File: src/rtl/riscv_dmem_bridge.sv
// Data-memory bridge between the core MEM stage and a req/gnt + rvalid bus.
// One load/store in, one bus transaction out; the core is stalled until it completes.
module riscv_dmem_bridge #(
    parameter int XLEN           = 32,
    parameter int ADDR_WIDTH     = 32,
    parameter int TIMEOUT_CYCLES = 255
) (
    input  logic                  clk,
    input  logic                  reset,
    input  logic                  req_valid,
    input  logic                  req_write,
    input  logic [ADDR_WIDTH-1:0] req_addr,
    input  logic [XLEN-1:0]       req_wdata,
    input  logic [2:0]            req_funct3,
    output logic                  stall,
    output logic                  rsp_valid,
    output logic [XLEN-1:0]       rsp_rdata,
    output logic                  rsp_misalign,
    output logic                  rsp_fault,
    output logic                  bus_req,
    output logic                  bus_we,
    output logic [ADDR_WIDTH-1:0] bus_addr,
    output logic [3:0]            bus_be,
    output logic [XLEN-1:0]       bus_wdata,
    input  logic                  bus_gnt,
    input  logic                  bus_rvalid,
    input  logic [XLEN-1:0]       bus_rdata,
    input  logic                  bus_err
);

    // state  | meaning
    // IDLE   | waiting for req_valid; decode and capture the access
    // REQ    | bus_req high, fields held until bus_gnt
    // RSP    | waiting for bus_rvalid (data or store ack)
    // DONE   | one-cycle rsp_valid with result/flags, stall low
    typedef enum logic [1:0] {
        S_IDLE = 2'd0,
        S_REQ  = 2'd1,
        S_RSP  = 2'd2,
        S_DONE = 2'd3
    } state_t;

    localparam logic [15:0] TO_LAST = 16'(TIMEOUT_CYCLES - 1);

    state_t state_q, state_d;

    logic                  capture, take_rsp, take_timeout, timeout_hit;
    logic [15:0]           cnt_q;
    logic [ADDR_WIDTH-1:0] addr_q;
    logic [2:0]            funct3_q;
    logic                  write_q;
    logic [3:0]            be_q;
    logic [XLEN-1:0]       wdata_q;
    logic [XLEN-1:0]       rdata_q;
    logic                  misal_q, fault_q;

    logic                  dec_legal, dec_misalign;
    logic [3:0]            dec_be;
    logic [XLEN-1:0]       dec_wdata;
    logic [XLEN-1:0]       rd_shift, load_ext;

    // Request decode; unsigned load codes are illegal for stores.
    always_comb begin
        dec_legal    = 1'b0;
        dec_misalign = 1'b0;
        dec_be       = 4'b0000;
        dec_wdata    = req_wdata;
        case (req_funct3)
            3'b000, 3'b100: begin
                dec_legal = (req_funct3 == 3'b000) || !req_write;
                dec_be    = 4'b0001 << req_addr[1:0];
                dec_wdata = {4{req_wdata[7:0]}};
            end
            3'b001, 3'b101: begin
                dec_legal    = (req_funct3 == 3'b001) || !req_write;
                dec_misalign = req_addr[0];
                dec_be       = 4'b0011 << req_addr[1:0];
                dec_wdata    = {2{req_wdata[15:0]}};
            end
            3'b010: begin
                dec_legal    = 1'b1;
                dec_misalign = |req_addr[1:0];
                dec_be       = 4'b1111;
            end
            default: ;
        endcase
        dec_misalign = dec_misalign & dec_legal;
    end

    assign rd_shift = bus_rdata >> {addr_q[1:0], 3'b000};

    always_comb begin
        load_ext = bus_rdata;
        case (funct3_q)
            3'b000:  load_ext = {{24{rd_shift[7]}}, rd_shift[7:0]};
            3'b001:  load_ext = {{16{rd_shift[15]}}, rd_shift[15:0]};
            3'b100:  load_ext = {24'd0, rd_shift[7:0]};
            3'b101:  load_ext = {16'd0, rd_shift[15:0]};
            default: load_ext = bus_rdata;
        endcase
    end

    assign timeout_hit = (cnt_q == TO_LAST);

    always_ff @(posedge clk or negedge reset) begin
        if (!reset) state_q <= S_IDLE;
        else        state_q <= state_d;
    end

    always_comb begin
        state_d      = state_q;
        capture      = 1'b0;
        take_rsp     = 1'b0;
        take_timeout = 1'b0;
        stall        = 1'b0;
        case (state_q)
            S_IDLE: begin
                stall = req_valid;
                if (req_valid) begin
                    capture = 1'b1;
                    state_d = (dec_legal && !dec_misalign) ? S_REQ : S_DONE;
                end
            end
            S_REQ: begin
                stall = 1'b1;
                if (timeout_hit) begin
                    take_timeout = 1'b1;
                    state_d      = S_DONE;
                end else if (bus_gnt) begin
                    state_d = S_RSP;
                end
            end
            S_RSP: begin
                stall = 1'b1;
                // A response arriving on the last allowed cycle still wins.
                if (bus_rvalid) begin
                    take_rsp = 1'b1;
                    state_d  = S_DONE;
                end else if (timeout_hit) begin
                    take_timeout = 1'b1;
                    state_d      = S_DONE;
                end
            end
            S_DONE:  state_d = S_IDLE;
            default: state_d = S_IDLE;
        endcase
    end

    always_ff @(posedge clk or negedge reset) begin
        if (!reset) begin
            cnt_q <= 16'd0;
        end else if (state_q == S_IDLE) begin
            cnt_q <= 16'd0;
        end else if (state_q == S_REQ || state_q == S_RSP) begin
            cnt_q <= cnt_q + 16'd1;
        end
    end

    always_ff @(posedge clk or negedge reset) begin
        if (!reset) begin
            addr_q   <= '0;
            funct3_q <= 3'd0;
            write_q  <= 1'b0;
            be_q     <= 4'd0;
            wdata_q  <= '0;
            rdata_q  <= '0;
            misal_q  <= 1'b0;
            fault_q  <= 1'b0;
        end else if (capture) begin
            addr_q   <= req_addr;
            funct3_q <= req_funct3;
            write_q  <= req_write;
            be_q     <= dec_be;
            wdata_q  <= dec_wdata;
            rdata_q  <= '0;
            misal_q  <= dec_misalign;
            fault_q  <= !dec_legal;
        end else if (take_rsp) begin
            fault_q <= bus_err;
            rdata_q <= (bus_err || write_q) ? '0 : load_ext;
        end else if (take_timeout) begin
            fault_q <= 1'b1;
            rdata_q <= '0;
        end
    end

    assign bus_req      = (state_q == S_REQ);
    assign bus_we       = write_q;
    assign bus_addr     = {addr_q[ADDR_WIDTH-1:2], 2'b00};
    assign bus_be       = be_q;
    assign bus_wdata    = wdata_q;
    assign rsp_valid    = (state_q == S_DONE);
    assign rsp_rdata    = rsp_valid ? rdata_q : '0;
    assign rsp_misalign = rsp_valid & misal_q;
    assign rsp_fault    = rsp_valid & fault_q;

endmodule
File: config.mk
export PLATFORM = ihp-sg13g2
export DESIGN_NAME = riscv_dmem_bridge
export DESIGN_NICKNAME = d
export VERILOG_FILES = /design/src/rtl/riscv_dmem_bridge.sv
export SDC_FILE = /design/constraint.sdc
export NUM_CORES = 1
export LEC_CHECK = 0
export BUFFER_PORTS_ARGS = -buffer_cell sg13g2_buf_2
export CORE_MARGIN = 20
export CORE_UTILIZATION = 45
export CTS_BUF_LIST = sg13g2_buf_16
export CTS_CLUSTER_DIAMETER = 50
export DETAILED_ROUTE_END_ITERATION = 10
export GPL_TIMING_DRIVEN = 1
export PLACE_DENSITY = 0.73
export SYNTH_ARGS = -nofsm -noshare
export SYNTH_HDL_FRONTEND = slang
export SYNTH_SLANG_ARGS = --single-unit
File: constraint.sdc
create_clock -name clk -period 1.4 [get_ports clk]
set_input_delay 0 -clock clk [delete_from_list [all_inputs] [get_ports clk]]
set_output_delay 0 -clock clk [all_outputs]
set_load 0.01 [all_outputs]
File: ihp-sg13g2_excerpts/config.mk
# Excerpt of ihp-sg13g2/config.mk
# The design's config.mk overrides what is set with ?=.
export DONT_USE_CELLS += \
sg13g2_lgcp_1 \
sg13g2_sighold \
sg13g2_slgcp_1 \
sg13g2_dfrbp_2
export IO_PLACER_V ?= Metal2
export IO_PLACER_H ?= Metal3
export CORE_MARGIN ?= 17.5
export PLACE_DENSITY ?= 0.65
export MIN_ROUTING_LAYER    ?= Metal2
export MAX_ROUTING_LAYER    ?= Metal5
File: ihp-sg13g2_excerpts/tech.lef
# Excerpt of ihp-sg13g2/lef/sg13g2_tech.lef
LAYER Metal1
  TYPE ROUTING ;
  DIRECTION HORIZONTAL ;
  PITCH 0.42 ;
  WIDTH 0.16 ;
END Metal1
LAYER Metal2
  TYPE ROUTING ;
  DIRECTION VERTICAL ;
  PITCH 0.48 ;
  WIDTH 0.20 ;
END Metal2
LAYER Metal3
  TYPE ROUTING ;
  DIRECTION HORIZONTAL ;
  PITCH 0.42 ;
  WIDTH 0.20 ;
END Metal3
LAYER Metal4
  TYPE ROUTING ;
  DIRECTION VERTICAL ;
  PITCH 0.48 ;
  WIDTH 0.20 ;
END Metal4
LAYER Metal5
  TYPE ROUTING ;
  DIRECTION HORIZONTAL ;
  PITCH 0.42 ;
  WIDTH 0.20 ;
END Metal5
# Excerpt of ihp-sg13g2/lef/sg13g2_stdcell.lef
SITE CoreSite
  CLASS CORE ;
  SIZE 0.48 BY 3.78 ;
END CoreSite
File: ihp-sg13g2_excerpts/setRC.tcl
# Excerpt of ihp-sg13g2/setRC.tcl
# Resistance in kohm and capacitance in pF, per um of wire. Final timing uses extracted values instead.
set_layer_rc -layer Metal2 -resistance 2.53519E-03 -capacitance 1.69121E-04
set_layer_rc -layer Metal3 -resistance 1.54329E-03 -capacitance 1.82832E-04
set_layer_rc -layer Metal4 -resistance 6.31424E-04 -capacitance 1.66454E-04
set_layer_rc -layer Metal5 -resistance 6.84051E-04 -capacitance 8.57431E-05
set_wire_rc -signal -resistance 2.07259E-03 -capacitance 1.73072E-04
set_wire_rc -clock -resistance 2.48603E-03 -capacitance 1.44812E-04
File: ihp-sg13g2_excerpts/cells.lib
/* Parts of the Liberty data used for synthesis and timing (excerpt, values as in the source).
   Cells: for some kinds of gate, the type with the most instances after synthesis of the first run.
   Some cells of the worst setup path after synthesis of the first run are included. Delay tables
   are given for some arcs of that path. Where several tables fit an arc's edges, the slowest sets
   its delay; tables that set no delay on this path are left out. The other tables are samples, cut
   to their first index points. Everything else is left out. */
/* ihp-sg13g2/lib/sg13g2_stdcell_typ_1p20V_25C.lib */
library (sg13g2_stdcell_typ_1p20V_25C) {
  delay_model : table_lookup;
  capacitive_load_unit (1,pf);
  leakage_power_unit : "1pW";
  time_unit : "1ns";
  voltage_unit : "1V";
  nom_temperature : 25;
  nom_voltage : 1.2;
  operating_conditions (sg13g2_stdcell_typ_1p20V_25C) {
    process : 1;
    temperature : 25;
    voltage : 1.2;
  }
  lu_table_template (TIMING_DELAY_7x7ds1) {
    variable_1 : input_net_transition;
    variable_2 : total_output_net_capacitance;
  }
  power_lut_template (passive_POWER_7x1ds1) {
    variable_1 : input_transition_time;
  }
  cell (sg13g2_a221oi_1) {
    area : 14.5152;
    pin (Y) {
      direction : "output";
      function : "!((A1*A2)+(B1*B2)+C1)";
      timing () {
        related_pin : "B2";
        timing_sense : negative_unate;
        timing_type : combinational;
        when : "(A1 * !A2 * B1 * !C1)";
        cell_fall (TIMING_DELAY_7x7ds1) {
          index_1 ("0.0186, 0.0966, 0.174, 0.3294, 0.6408, 1.263, 2.5074");
          index_2 ("0.001, 0.0234, 0.039, 0.0648, 0.108, 0.18, 0.3");
          values ( \
            "0.0498867, 0.144557, 0.208951, 0.315094, 0.492748, 0.787983, 1.27972", \
            "0.0800068, 0.18212, 0.247017, 0.353326, 0.530963, 0.826473, 1.31815", \
            "0.100425, 0.214726, 0.282057, 0.389489, 0.567224, 0.862767, 1.35506", \
            "0.129374, 0.268733, 0.343758, 0.457696, 0.638548, 0.934714, 1.42675", \
            "0.1694, 0.353987, 0.444873, 0.575019, 0.771857, 1.07811, 1.5724", \
            "0.220905, 0.479876, 0.597688, 0.762222, 0.994104, 1.3355, 1.85523", \
            "0.286116, 0.650508, 0.818112, 1.03769, 1.33628, 1.75066, 2.34459" \
          );
        }
      }
    }
    pin (A1) {
      direction : "input";
      capacitance : 0.00296655;
    }
    pin (A2) {
      direction : "input";
      capacitance : 0.00300247;
    }
    pin (B1) {
      direction : "input";
      capacitance : 0.00292453;
    }
    pin (B2) {
      direction : "input";
      capacitance : 0.00302059;
    }
    pin (C1) {
      direction : "input";
      capacitance : 0.0028559;
    }
  }
  cell (sg13g2_buf_2) {
    area : 9.072;
    pin (X) {
      direction : "output";
      function : "A";
      timing () {
        related_pin : "A";
        timing_sense : positive_unate;
        timing_type : combinational;
        cell_rise (TIMING_DELAY_7x7ds1) {
          index_1 ("0.0186, 0.0966, 0.174, 0.3294, 0.6408, 1.263, 2.5074");
          index_2 ("0.001, 0.0468, 0.078, 0.1296, 0.216, 0.36, 0.6");
          values ( \
            "0.0560683, 0.126202, 0.169967, 0.241918, 0.362315, 0.562233, 0.895548", \
            "0.0935084, 0.164723, 0.20844, 0.280341, 0.400506, 0.601202, 0.934418", \
            "0.117733, 0.190429, 0.234213, 0.306203, 0.42641, 0.626761, 0.960431", \
            "0.152792, 0.229717, 0.272788, 0.344359, 0.46425, 0.664215, 0.997503", \
            "0.200937, 0.287749, 0.330368, 0.401223, 0.520785, 0.719891, 1.05289", \
            "0.26609, 0.368462, 0.411913, 0.48229, 0.601108, 0.800279, 1.13212", \
            "0.354724, 0.48041, 0.528316, 0.600564, 0.719995, 0.917843, 1.24889" \
          );
        }
      }
    }
    pin (A) {
      direction : "input";
      capacitance : 0.00261926;
    }
  }
  cell (sg13g2_dfrbpq_1) {
    area : 48.9888;
    cell_leakage_power : 510.516;
    pin (Q) {
      direction : "output";
      function : "IQ";
      timing () {
        related_pin : "CLK";
        timing_sense : non_unate;
        timing_type : rising_edge;
        cell_rise (TIMING_DELAY_7x7ds1) {
          index_1 ("0.0186, 0.0966, 0.174, 0.3294, 0.6408, 1.263, 2.5074");
          index_2 ("0.001, 0.0234, 0.039, 0.0648, 0.108, 0.18, 0.3");
          values ( \
            "0.156312, 0.221556, 0.264872, 0.336742, 0.456284, 0.655461, 0.98727", \
            "0.193883, 0.259702, 0.303134, 0.374646, 0.494267, 0.693571, 1.02603", \
            "0.219552, 0.28525, 0.328671, 0.400172, 0.519756, 0.718981, 1.05283", \
            "0.258003, 0.323679, 0.367198, 0.438686, 0.558207, 0.75734, 1.0894", \
            "0.313349, 0.378983, 0.422406, 0.494019, 0.613563, 0.812697, 1.14462", \
            "0.389671, 0.455303, 0.498808, 0.570266, 0.689911, 0.889149, 1.22102", \
            "0.492522, 0.55849, 0.601935, 0.673454, 0.793027, 0.992345, 1.32417" \
          );
        }
      }
    }
    pin (CLK) {
      direction : "input";
      capacitance : 0.00276968;
      internal_power () {
        rise_power (passive_POWER_7x1ds1) {
          index_1 ("0.0186, 0.0966");
          values ( \
            "0.0110468, 0.0106605" \
          );
        }
      }
    }
    pin (D) {
      direction : "input";
      capacitance : 0.00141962;
    }
    pin (RESET_B) {
      direction : "input";
      capacitance : 0.00508666;
    }
    ff (IQ,IQN) {
      clear : "RESET_B'";
      clocked_on : "CLK";
      next_state : "D";
    }
  }
  cell (sg13g2_nand2_1) {
    area : 7.2576;
    cell_leakage_power : 81.2456;
    pin (Y) {
      direction : "output";
      function : "!(A*B)";
    }
    pin (A) {
      direction : "input";
      capacitance : 0.00288593;
    }
    pin (B) {
      direction : "input";
      capacitance : 0.00297812;
    }
  }
  cell (sg13g2_o21ai_1) {
    area : 9.072;
    cell_leakage_power : 126.64;
    pin (Y) {
      direction : "output";
      function : "!((A1+A2)*B1)";
    }
    pin (A1) {
      direction : "input";
      capacitance : 0.00337155;
    }
    pin (A2) {
      direction : "input";
      capacitance : 0.0033406;
    }
    pin (B1) {
      direction : "input";
      capacitance : 0.00320963;
    }
  }
}
# The excerpt's cells in the synthesized netlist of the first run
# synth_cells_by_type
cell_type	count	total_area_um2
dfrbpq_1	124	6074.6
o21ai_1	67	607.8
nand2_1	66	479.0
a221oi_1	17	246.8
buf_2	17	154.2
other types (30)	408	4303.0
all cells	699	11865.4

# Worst setup path after synthesis of the first run, arc by arc
# OpenSTA, ideal clock, no wires.
# synth_launch
kind	register to register
launch_clock_arrival_ns	0.0000
# synth_arcs
cell_type	pins	edges	input_transition_ns	fanout	output_load_pF	arc_delay_ns
dfrbpq_1	CLK -> Q	rise -> rise	0.0000	1	0.0087	0.1698
buf_8	A -> X	rise -> rise	0.0467	5	0.0188	0.0765
buf_2	A -> X	rise -> rise	0.0243	10	0.0443	0.1252
mux2_1	S -> X	rise -> fall	0.0993	2	0.0060	0.1874
a221oi_1	B1 -> Y	fall -> rise	0.0432	1	0.0023	0.1153
nand2b_1	A_N -> Y	rise -> rise	0.1002	1	0.0031	0.0926
a221oi_1	B2 -> Y	rise -> fall	0.0430	1	0.0026	0.0661
a21o_1	B1 -> X	fall -> fall	0.0835	1	0.0014	0.1183
# synth_capture
arrival_time_ns	0.9512
required_ns	1.2808
setup_slack_ns	0.3297

==> impl_metrics.csv, run 1 <==
group,metric,value,unit
run_status,status,"complete, but fails checks",
routing,dr.pass1.iters,5,
synth,syn_area_per_cell,16.98,µm²
routing,ant_nets,0,
pwr,power_frac_comb,0.239,
final_layout,final_cell_area,17640,µm²
final_layout,area_growth,48.62,%
global_route,busiest_layer,"Metal2",
setup_path,reg2reg_slack,0.10,ns
sta,drv_fanout,1,
global_route,grt_pass1_wl,47.82,mm
min_path,hold_class,"in2reg",
sta,post-route-period-util,0.9527,
pwr,switching_share,0.2441,
final_layout,drive_above_1_share,0.2649,
place,portBuffers,209,
synth,synthCells,699,
die,coreArea,25680,µm²
pwr,clkPwrFrac,0.361,
global_route,grtUsagemetal4,0.009334,
routing,wl_metal4,2.124,mm
pwr,pwr-share-seq,0.400,
synth,yosysSeqAreaShare,0.5120,
global_route,overflow,0,
cts,cts_tree,"done",
global_route,antenna_found_initial,0,
routing,wl_metal2,16.70,mm
setup_path,reg2reg_depth,6,
cts,clock_sink_count,124,
routing,drc,0,
pwr,power.density,1046,nW/µm²
setup_path,crit_path_end_kind,"flip-flop",
sta,final-setup-viol-count,0,
final_layout,seqCellArea,6076,µm²
synth,yosys-top-cells-area,"dfrbpq_1 (51%), mux2_1 (8.6%), o21ai_1 (5.1%)",
synth,synth_top_area_cell,"dfrbpq_1",
pwr,netSwitchingPower,4.502,mW
die,die_h,202.4,µm
global_route,grt_pass1_vias,6450,
sta,finalHoldViolations,0,
place,gp_congestion,0.6217,
die,die_w,202.4,µm
routing,drtIter0Drc,418,
sta,layout_setup_ws,0.06625,ns
final_layout,stdcell_count,1076,
run_status,violations,"max-fanout violations",
sta,fin_skew,0.009744,ns
setup_path,r2r-start,"addr_q[1]",
setup_path,crit_fanout,8,
die,die_area,40960,µm²
sta,max_slew.worst_pin.slew,0.3386,ns
sta,finalMaxSlewViolations,0,
die,io_pins,212,
sta,hold-worst-slack,0.04254,ns
setup_path,cp.arrival,1.49,ns
sta,max_freq,0.7498,GHz
setup_path,worst_setup_path_start_kind,"primary input",
synth,syn_area,11870,µm²
final_layout,multi_input_area,4830,µm²
pwr,finalPower,18.44,mW
sta,period_needed,1.334,ns
final_layout,n_fill_cell,1093,
setup_path,cp-startpoint,"req_funct3[0]",
place,dpl_cell_area,13730,µm²
die,start_util,0.4621,
synth,synth_cell_types,35,
global_route,grt_use_metal2,0.2664,
routing,wl,32.24,mm
final_layout,layout_common_cells,"buf_2 (218), dfrbpq_1 (123), dlygate4sd3_1 (101)",
setup_path,worstPathRequired,1.55,ns
pwr,p_int,13.94,mW
synth,ys_dominant_reg_cell,"dfrbpq_1",
synth,synth_top_area_frac,0.5120,
routing,wl_per_cell,29.96,µm
cts,clk_pin_slew,0.02,ns
die,rows,42,
routing,vias_per_cell,6.036,
synth,yosys_warnings,1,
global_route,grt_max_degree,17,
final_layout,finalNetCount,1180,
place,placed_cells,922,
routing,num_vias,6495,
sta,finalSetupTns,0,ns
place,pre_cts_ws,0.1334,ns
synth,ys_ff_latch,124,
cts,cts_buffers,49,
cts,h-tree-depth,5,
setup_path,worst-setup-path-type,"in2reg",
setup_path,endpoint,"bus_wdata[29]",
sta,rsz0062_at_grt,"no",
pwr,p_leak,695.9,nW
flow_run,drv_cap,0,
routing,wl_metal3,13.39,mm
setup_path,worstReg2RegEnd,"rdata_q[13]",
cts,cts_root_buf,"buf_16",
final_layout,post-route-util,0.6867,
final_layout,final_common_cell,"buf_2",
cts,clockBufferDepth,3,
pwr,ir_drop,19020,µV
min_path,hp-start,"bus_rdata[1]",
final_layout,n_antenna_cell,0,
sta,slew_headroom,0.8650,
global_route,grtUsagemetal3,0.1524,
min_path,worstHoldPathCells,5,
cts,clock_latency,0.29,ns
die,tapCellCount,0,
place,hpwl,22.37,mm
global_route,grt_usage,0.1035,
what timing repair did:
| item | in CTS | in global routing |
|---|---|---|
| setup buffers | 0 | 0 |
| endpoints found under the setup margin | 11 | 13 |
| endpoints found under the hold margin | 99 | 0 |
| resized for setup | 1 | 5 |
| pin swaps | 0 | 1 |
| hold buffers | 101 | 0 |
synthesized netlist by cell type, types with 7 or more instances:
| library cell | number |
|---|---|
| a21o_1 | 12 |
| a21oi_1 | 60 |
| a221oi_1 | 17 |
| a22oi_1 | 20 |
| and2_1 | 45 |
| buf_1 | 53 |
| buf_2 | 17 |
| buf_4 | 8 |
| dfrbpq_1 | 124 |
| inv_1 | 25 |
| mux2_1 | 56 |
| nand2_1 | 66 |
| nand2b_1 | 18 |
| nand3_1 | 9 |
| nand4_1 | 12 |
| nor2_1 | 25 |
| nor2b_1 | 28 |
| nor3_1 | 7 |
| o21ai_1 | 67 |
power by group through the flow:
stage | clock (mW) | combinational (mW) | sequential, mW
2_1_floorplan | 0 | 2.76 | 7.23
3_3_place_gp | 0 | 4.04 | 7.36
3_5_place_dp | 0 | 4.11 | 7.38
4_1_cts | 6.69 | 4.30 | 7.37
5_1_grt | 6.89 | 4.81 | 7.51
6_report | 6.65 | 4.41 | 7.38
kinds of logic (layout without fill, tap and decap cells):
family,Yosys count,in the layout,share of synthesized area
and+or+nand+nor,228,228,0.1662
AOI/OAI and AO/OA,177,177,0.1503
DFF,124,124,0.5120
buffers and inverters,109,485,0.08043
muxes,56,56,0.08563
xor gates and xnor gates,4,4,0.004893
other,1,2,0.0006117
worst max-delay path: stages:
cell and delay (ns):
dlygate4sd3_1 0.35, buf_2 0.11, buf_1 0.17, buf_1 0.15, nand2_1 0.07, a21oi_1 0.10
a21oi_1 0.05, dlygate4sd3_1 0.40, o21ai_1 0.07
per-layer routing:
metal	vias up	share of wire
Metal1	3225	-
Metal2	2968	0.52
Metal3	296	0.42
Metal4	6	0.066
Metal5	-	0.00074
sequential cells by signal, indices dropped and copies added (netlist names):
signal     count
addr_q        32
bus_wdata     32
rdata_q       32
cnt_q         16
bus_be         4
funct3_q       3
state_q        2
bus_we         1
fault_q        1
misal_q        1
cell type report:
cell class                 instances  area share
timing repair buffer             407      0.2458
clock inverter                     4    0.001235
sequential                       124      0.3445
multi-input combinational        465      0.2739
tie                                2   0.0008230
clock buffer                      49      0.1260
inverter                          25    0.007716
worst min-delay path by stage:
stage                       to
floorplan            addr_q[0]
global placement    addr_q[13]
detailed placement  addr_q[13]
CTS                 rdata_q[1]
global route        rdata_q[1]
finish              rdata_q[1]
Power figures use the tool's default switching activity.
==> run 2, diff against run 1 <==
--- a/config.mk
+++ b/config.mk
@@ -5,7 +5,7 @@
 export SDC_FILE = /design/constraint.sdc
 export NUM_CORES = 1
 export LEC_CHECK = 0
-export BUFFER_PORTS_ARGS = -buffer_cell sg13g2_buf_2
+export BUFFER_PORTS_ARGS = -buffer_cell sg13g2_buf_1
 export CORE_MARGIN = 20
 export CORE_UTILIZATION = 45
 export CTS_BUF_LIST = sg13g2_buf_16
==> run 2 against run 1 <==
- power is 1.1% lower
- largest power group unchanged
- critical path depth decreased by 2
- the flow still finishes with violations (max-fanout violations)
- first-iteration DRC count decreased by 13%
==> impl_metrics.csv, run 2 (synthesis results as in run 1) <==
group,metric,value,unit
setup_path,worstPathRequired,1.40,ns
cts,clk_pin_slew,0.02,ns
sta,max_slew.worst_pin.slew,0.2763,ns
global_route,grt_max_degree,17,
min_path,hold_class,"in2reg",
pwr,ir_drop,24500,µV
routing,ant_nets,0,
setup_path,crit_fanout,8,
cts,clockBufferDepth,3,
final_layout,multi_input_area,4834,µm²
cts,cts_buffers,49,
pwr,pwr-share-seq,0.404,
cts,clock_sink_count,124,
final_layout,drive_above_1_share,0.08030,
flow_run,drv_cap,0,
final_layout,final_common_cell,"buf_1",
setup_path,endpoint,"rsp_rdata[14]",
routing,drc,0,
setup_path,worst_setup_path_start_kind,"flip-flop",
setup_path,reg2reg_slack,0.15,ns
global_route,grt_pass1_vias,6483,
sta,rsz0062_at_grt,"no",
die,die_area,40960,µm²
sta,finalSetupTns,0,ns
routing,wl,31.63,mm
setup_path,r2r-start,"cnt_q[0]",
die,coreArea,25680,µm²
routing,wl_per_cell,29.54,µm
place,hpwl,22.10,mm
pwr,p_leak,706.0,nW
routing,vias_per_cell,6.002,
place,gp_congestion,0.6211,
global_route,antenna_found_initial,0,
final_layout,seqCellArea,6076,µm²
pwr,netSwitchingPower,4.511,mW
die,start_util,0.4621,
setup_path,worst-setup-path-type,"reg2out",
die,io_pins,212,
sta,max_freq,0.7725,GHz
die,die_h,202.4,µm
setup_path,cp.arrival,1.29,ns
place,portBuffers,209,
pwr,clkPwrFrac,0.366,
die,tapCellCount,0,
pwr,switching_share,0.2473,
final_layout,layout_common_cells,"buf_1 (286), dfrbpq_1 (123), dlygate4sd3_1 (91)",
sta,drv_fanout,1,
routing,dr.pass1.iters,5,
final_layout,stdcell_count,1071,
sta,finalHoldViolations,0,
final_layout,area_growth,44.83,%
run_status,violations,"max-fanout violations",
global_route,grt_usage,0.1009,
place,placed_cells,925,
sta,fin_skew,0.005683,ns
final_layout,finalNetCount,1175,
cts,cts_tree,"done",
sta,finalMaxSlewViolations,0,
global_route,grt_pass1_wl,46.84,mm
setup_path,worstReg2RegEnd,"rdata_q[21]",
setup_path,cp-startpoint,"state_q[0]",
pwr,power_frac_comb,0.230,
routing,num_vias,6428,
setup_path,reg2reg_depth,7,
die,rows,42,
cts,h-tree-depth,5,
routing,drtIter0Drc,363,
final_layout,post-route-util,0.6692,
sta,slew_headroom,0.8898,
final_layout,n_fill_cell,1124,
pwr,power.density,1061,nW/µm²
run_status,status,"complete, but fails checks",
global_route,overflow,0,
pwr,p_int,13.73,mW
final_layout,n_antenna_cell,0,
setup_path,crit_path_end_kind,"primary output",
sta,period_needed,1.294,ns
die,die_w,202.4,µm
sta,final-setup-viol-count,0,
sta,post-route-period-util,0.9246,
cts,cts_root_buf,"buf_16",
cts,clock_latency,0.28,ns
-- run 2: cell types whose count changed in the layout (fill, tap and decap cells not counted), sizes merged --
cell | previous run | this run
buf | 355 | 360
dlygate4sd3 | 101 | 91
-- run 2: power by group through the flow --
stage,sequential (mW),combinational (mW),clock [mW]
floorplan,7.23,2.76,0
global placement,7.37,3.80,0
finish,7.37,4.19,6.67
CTS,7.36,4.07,6.71
global route,7.50,4.58,6.88
detailed placement,7.37,3.87,0
-- run 2: area by class of cell --
cell class,instances,share of cell area
flip-flops and latches,124,0.3536
multi-input cells,465,0.2813
repair buffers,402,0.2258
clock buffers,49,0.1293
inverters,25,0.007918
clock inverters,4,0.001267
tie cells,2,0.0008446
-- run 2: timing repair --
action / CTS / global route
hold endpoints to repair: 92 / 0
hold buffers: 91 / 0
pin swaps: 0 / 0
setup buffers: 0 / 2
endpoints found under the setup margin: 11 / 11
resized for setup: 2 / 4
-- run 2: worst min path at each step --
| stage | end | cells past startpoint | slack [ns] | from |
|---|---|---|---|---|
| floorplan | addr_q[0] | 0 | 0.1 | reset |
| global placement | addr_q[17] | 2 | 0.19 | req_addr[17] |
| detailed placement | addr_q[7] | 2 | 0.19 | req_addr[7] |
| CTS | rdata_q[8] | 4 | 0.0002 | bus_rdata[8] |
| global route | rdata_q[8] | 4 | 0.02 | bus_rdata[8] |
| finish | rdata_q[8] | 4 | 0.02 | bus_rdata[8] |
-- run 2: through the flow --
step	total power, mW	setup slack, ns	area [µm²]	hold WS [ns]
finish	18.24	0.1056	17190	0.01592
global route	18.96	0.02191	17190	0.01665
CTS	18.14	0.03592	17150	0.0001842
detailed placement	11.24	0.1211	13420	0.1917
global placement	11.16	0.1424	13420	0.1912
floorplan	9.993	0.3297	11870	0.09701
-- run 2: routing by layer --
layer / up-vias / wire length, µm / GRT usage
Metal1: 3211 / - / -
Metal2: 2945 / 16280 / 0.2535
Metal3: 266 / 13510 / 0.1524
Metal4: 6 / 1792 / 0.009870
Metal5: - / 48 / 0.0004208
-- run 2: critical path, stage by stage (launching register included) --
cell and delay [ns]:
dfrbpq_1 0.25, nand2_2 0.07, inv_1 0.05, buf_2 0.13, buf_4 0.14, buf_1 0.12
and2_1 0.14, buf_1 0.11
==> run 3, diff against run 2 <==
--- a/config.mk
+++ b/config.mk
@@ -6,13 +6,15 @@
 export NUM_CORES = 1
 export LEC_CHECK = 0
 export BUFFER_PORTS_ARGS = -buffer_cell sg13g2_buf_1
+export CELL_PAD_IN_SITES_DETAIL_PLACEMENT = 1
+export CELL_PAD_IN_SITES_GLOBAL_PLACEMENT = 2
 export CORE_MARGIN = 20
-export CORE_UTILIZATION = 45
+export CORE_UTILIZATION = 34
 export CTS_BUF_LIST = sg13g2_buf_16
 export CTS_CLUSTER_DIAMETER = 50
 export DETAILED_ROUTE_END_ITERATION = 10
 export GPL_TIMING_DRIVEN = 1
-export PLACE_DENSITY = 0.73
+export PLACE_DENSITY = 0.84
 export SYNTH_ARGS = -nofsm -noshare
 export SYNTH_HDL_FRONTEND = slang
 export SYNTH_SLANG_ARGS = --single-unit
==> run 3 against run 2 <==
- the flow still finishes with violations (max-fanout violations)
- design area is 0.96% higher
- worst setup slack improved by 0.058 ns
- sequential share of layout area decreased by 0.34 points
- via count fell by 1.6%
- count of clock-buffer cells in the layout stayed put
- critical path depth decreased by 2
- core utilization shrank 16 points
- clock power grew 1%
- critical path type is now reg2reg
- largest cell class unchanged
- largest power group unchanged
==> impl_metrics.csv, run 3 (synthesis results as in run 1) <==
group,metric,value,unit
place,hpwl,24.81,mm
pwr,power.density,1060,nW/µm²
cts,cts_buffers,49,
routing,ant_nets,0,
sta,finalHoldViolations,0,
die,tapCellCount,0,
final_layout,finalNetCount,1186,
setup_path,worstPathRequired,1.57,ns
pwr,finalPower,18.40,mW
setup_path,crit_chain,"mux2_1 -> mux2_1 -> a21oi_2 -> a221oi_1 -> a21o_1",
min_path,hold_class,"in2reg",
sta,finalSetupTns,0,ns
cts,clockBufferDepth,3,
die,die_w,226.8,µm
pwr,clkPwrFrac,0.368,
sta,period_needed,1.237,ns
die,die_h,226.8,µm
place,portBuffers,209,
routing,vias_per_cell,5.845,
global_route,overflow,0,
setup_path,worst_setup_path_start_kind,"flip-flop",
setup_path,critPathSlowestCell,"dfrbpq_1",
pwr,netSwitchingPower,4.648,mW
final_layout,area_growth,46.22,%
cts,cts_tree,"done",
routing,wl,34.72,mm
pwr,power_frac_comb,0.232,
routing,drc,0,
die,io_pins,212,
setup_path,worst-setup-path-type,"reg2reg",
die,coreArea,33790,µm²
pwr,p_leak,1083,nW
sta,slew_headroom,0.8687,
cts,h-tree-depth,5,
final_layout,drive_above_1_share,0.08133,
routing,dr.pass1.iters,4,
die,rows,48,
cts,clock_latency,0.29,ns
place,gp_congestion,0.5666,
sta,max_freq,0.8087,GHz
setup_path,crit_fanout,8,
routing,drtIter0Drc,274,
cts,clk_pin_slew,0.02,ns
global_route,grt_max_degree,17,
cts,cts_root_buf,"buf_16",
setup_path,crit_path_end_kind,"flip-flop",
pwr,ir_drop,20510,µV
setup_path,crit_top_cell,"mux2_1",
sta,max_slew.worst_pin.slew,0.3293,ns
setup_path,max_stage_delay,0.23,ns
final_layout,n_antenna_cell,0,
die,die_area,51450,µm²
run_status,status,"complete, but fails checks",
sta,hold-worst-slack,0.008531,ns
min_path,worstHoldPathCells,4,
flow_run,drv_cap,0,
routing,num_vias,6324,
pwr,switching_share,0.2526,
sta,rsz0062_at_grt,"no",
sta,drv_fanout,1,
sta,finalMaxSlewViolations,0,
sta,final-setup-viol-count,0,
setup_path,reg2reg_depth,5,
global_route,grt_pass1_wl,52.07,mm
routing,wl_per_cell,32.09,µm
die,start_util,0.3512,
cts,clock_sink_count,124,
setup_path,cp.arrival,1.40,ns
pwr,pwr-share-seq,0.400,
sta,fin_skew,0.01003,ns
final_layout,final_common_cell,"buf_1",
final_layout,layout_common_cells,"buf_1 (286), dfrbpq_1 (123), dlygate4sd3_1 (99)",
sta,post-route-period-util,0.8833,
pwr,p_int,13.75,mW
global_route,grt_usage,0.08932,
global_route,grt_pass1_vias,6907,
run_status,violations,"max-fanout violations",
global_route,antenna_found_initial,0,
-- run 3: worst paths after layout --
path                                    from             to  slack, ns
worst max-delay path               addr_q[1]    rdata_q[11]       0.16
worst min-delay path            req_wdata[9]   bus_wdata[9]      0.009
worst max register to register     addr_q[1]    rdata_q[11]       0.16
worst min register to register     bus_be[2]      bus_be[2]       0.28
max in group asynchronous              reset  bus_wdata[10]       0.84
min in group asynchronous              reset       cnt_q[1]       0.04
-- run 3: power by group through the flow --
| stage | Combinational, mW | Clock, mW | Sequential, mW |
|---|---|---|---|
| 2_1_floorplan | 2.76 | 0 | 7.23 |
| 3_3_place_gp | 3.93 | 0 | 7.33 |
| 3_5_place_dp | 4.00 | 0 | 7.35 |
| 4_1_cts | 4.23 | 6.80 | 7.35 |
| 5_1_grt | 4.73 | 6.98 | 7.49 |
| 6_report | 4.27 | 6.76 | 7.36 |
-- run 3: through the flow --
stage	setup slack, ns	cell area (µm²)	utilization	cells
6_report	0.1634	17350	0.5135	1082
3_5_place_dp	0.09559	13460	0.3983	928
3_3_place_gp	0.1709	13460	0.3983	928
4_1_cts	0.009173	17320	0.5126	1080
2_1_floorplan	0.3297	11870	-	700
5_1_grt	0.03683	17350	0.5135	1082
-- run 3: timing repair --
item / CTS / global route
hold buffers: 99 / 0
gates resized for setup: 1 / 5
pin swaps: 0 / 1
setup buffers: 0 / 2
endpoints found under the setup margin: 16 / 25
hold endpoints to repair: 96 / 0
-- run 3: worst max-delay path, delay by kind of cell, from the launching register on --
family / cells / cell delay (ns)
AOI/OAI and AO/OA: 3 / 0.49
DFF: 1 / 0.23
muxes: 2 / 0.39
-- run 3: final cells by class --
cell class / count / area [µm²]
Clock buffer: 49 / 2223
Clock inverter: 4 / 21.77
Fill cell: 2190 / 16440
Inverter: 25 / 136.1
Multi-Input combinational cell: 465 / 4830
Sequential cell: 124 / 6076
Tie cell: 2 / 14.52
Timing Repair Buffer: 413 / 4050
-- run 3: routing by layer --
metal / part of all wire / vias up / GRT usage / routed length, µm
Metal4: 0.015 / 0 / 0.0005981 / 514
Metal1: - / 3232 / - / -
Metal2: 0.55 / 3016 / 0.2266 / 19060
Metal5: 0 / - / 0 / 0
Metal3: 0.44 / 76 / 0.1396 / 15140
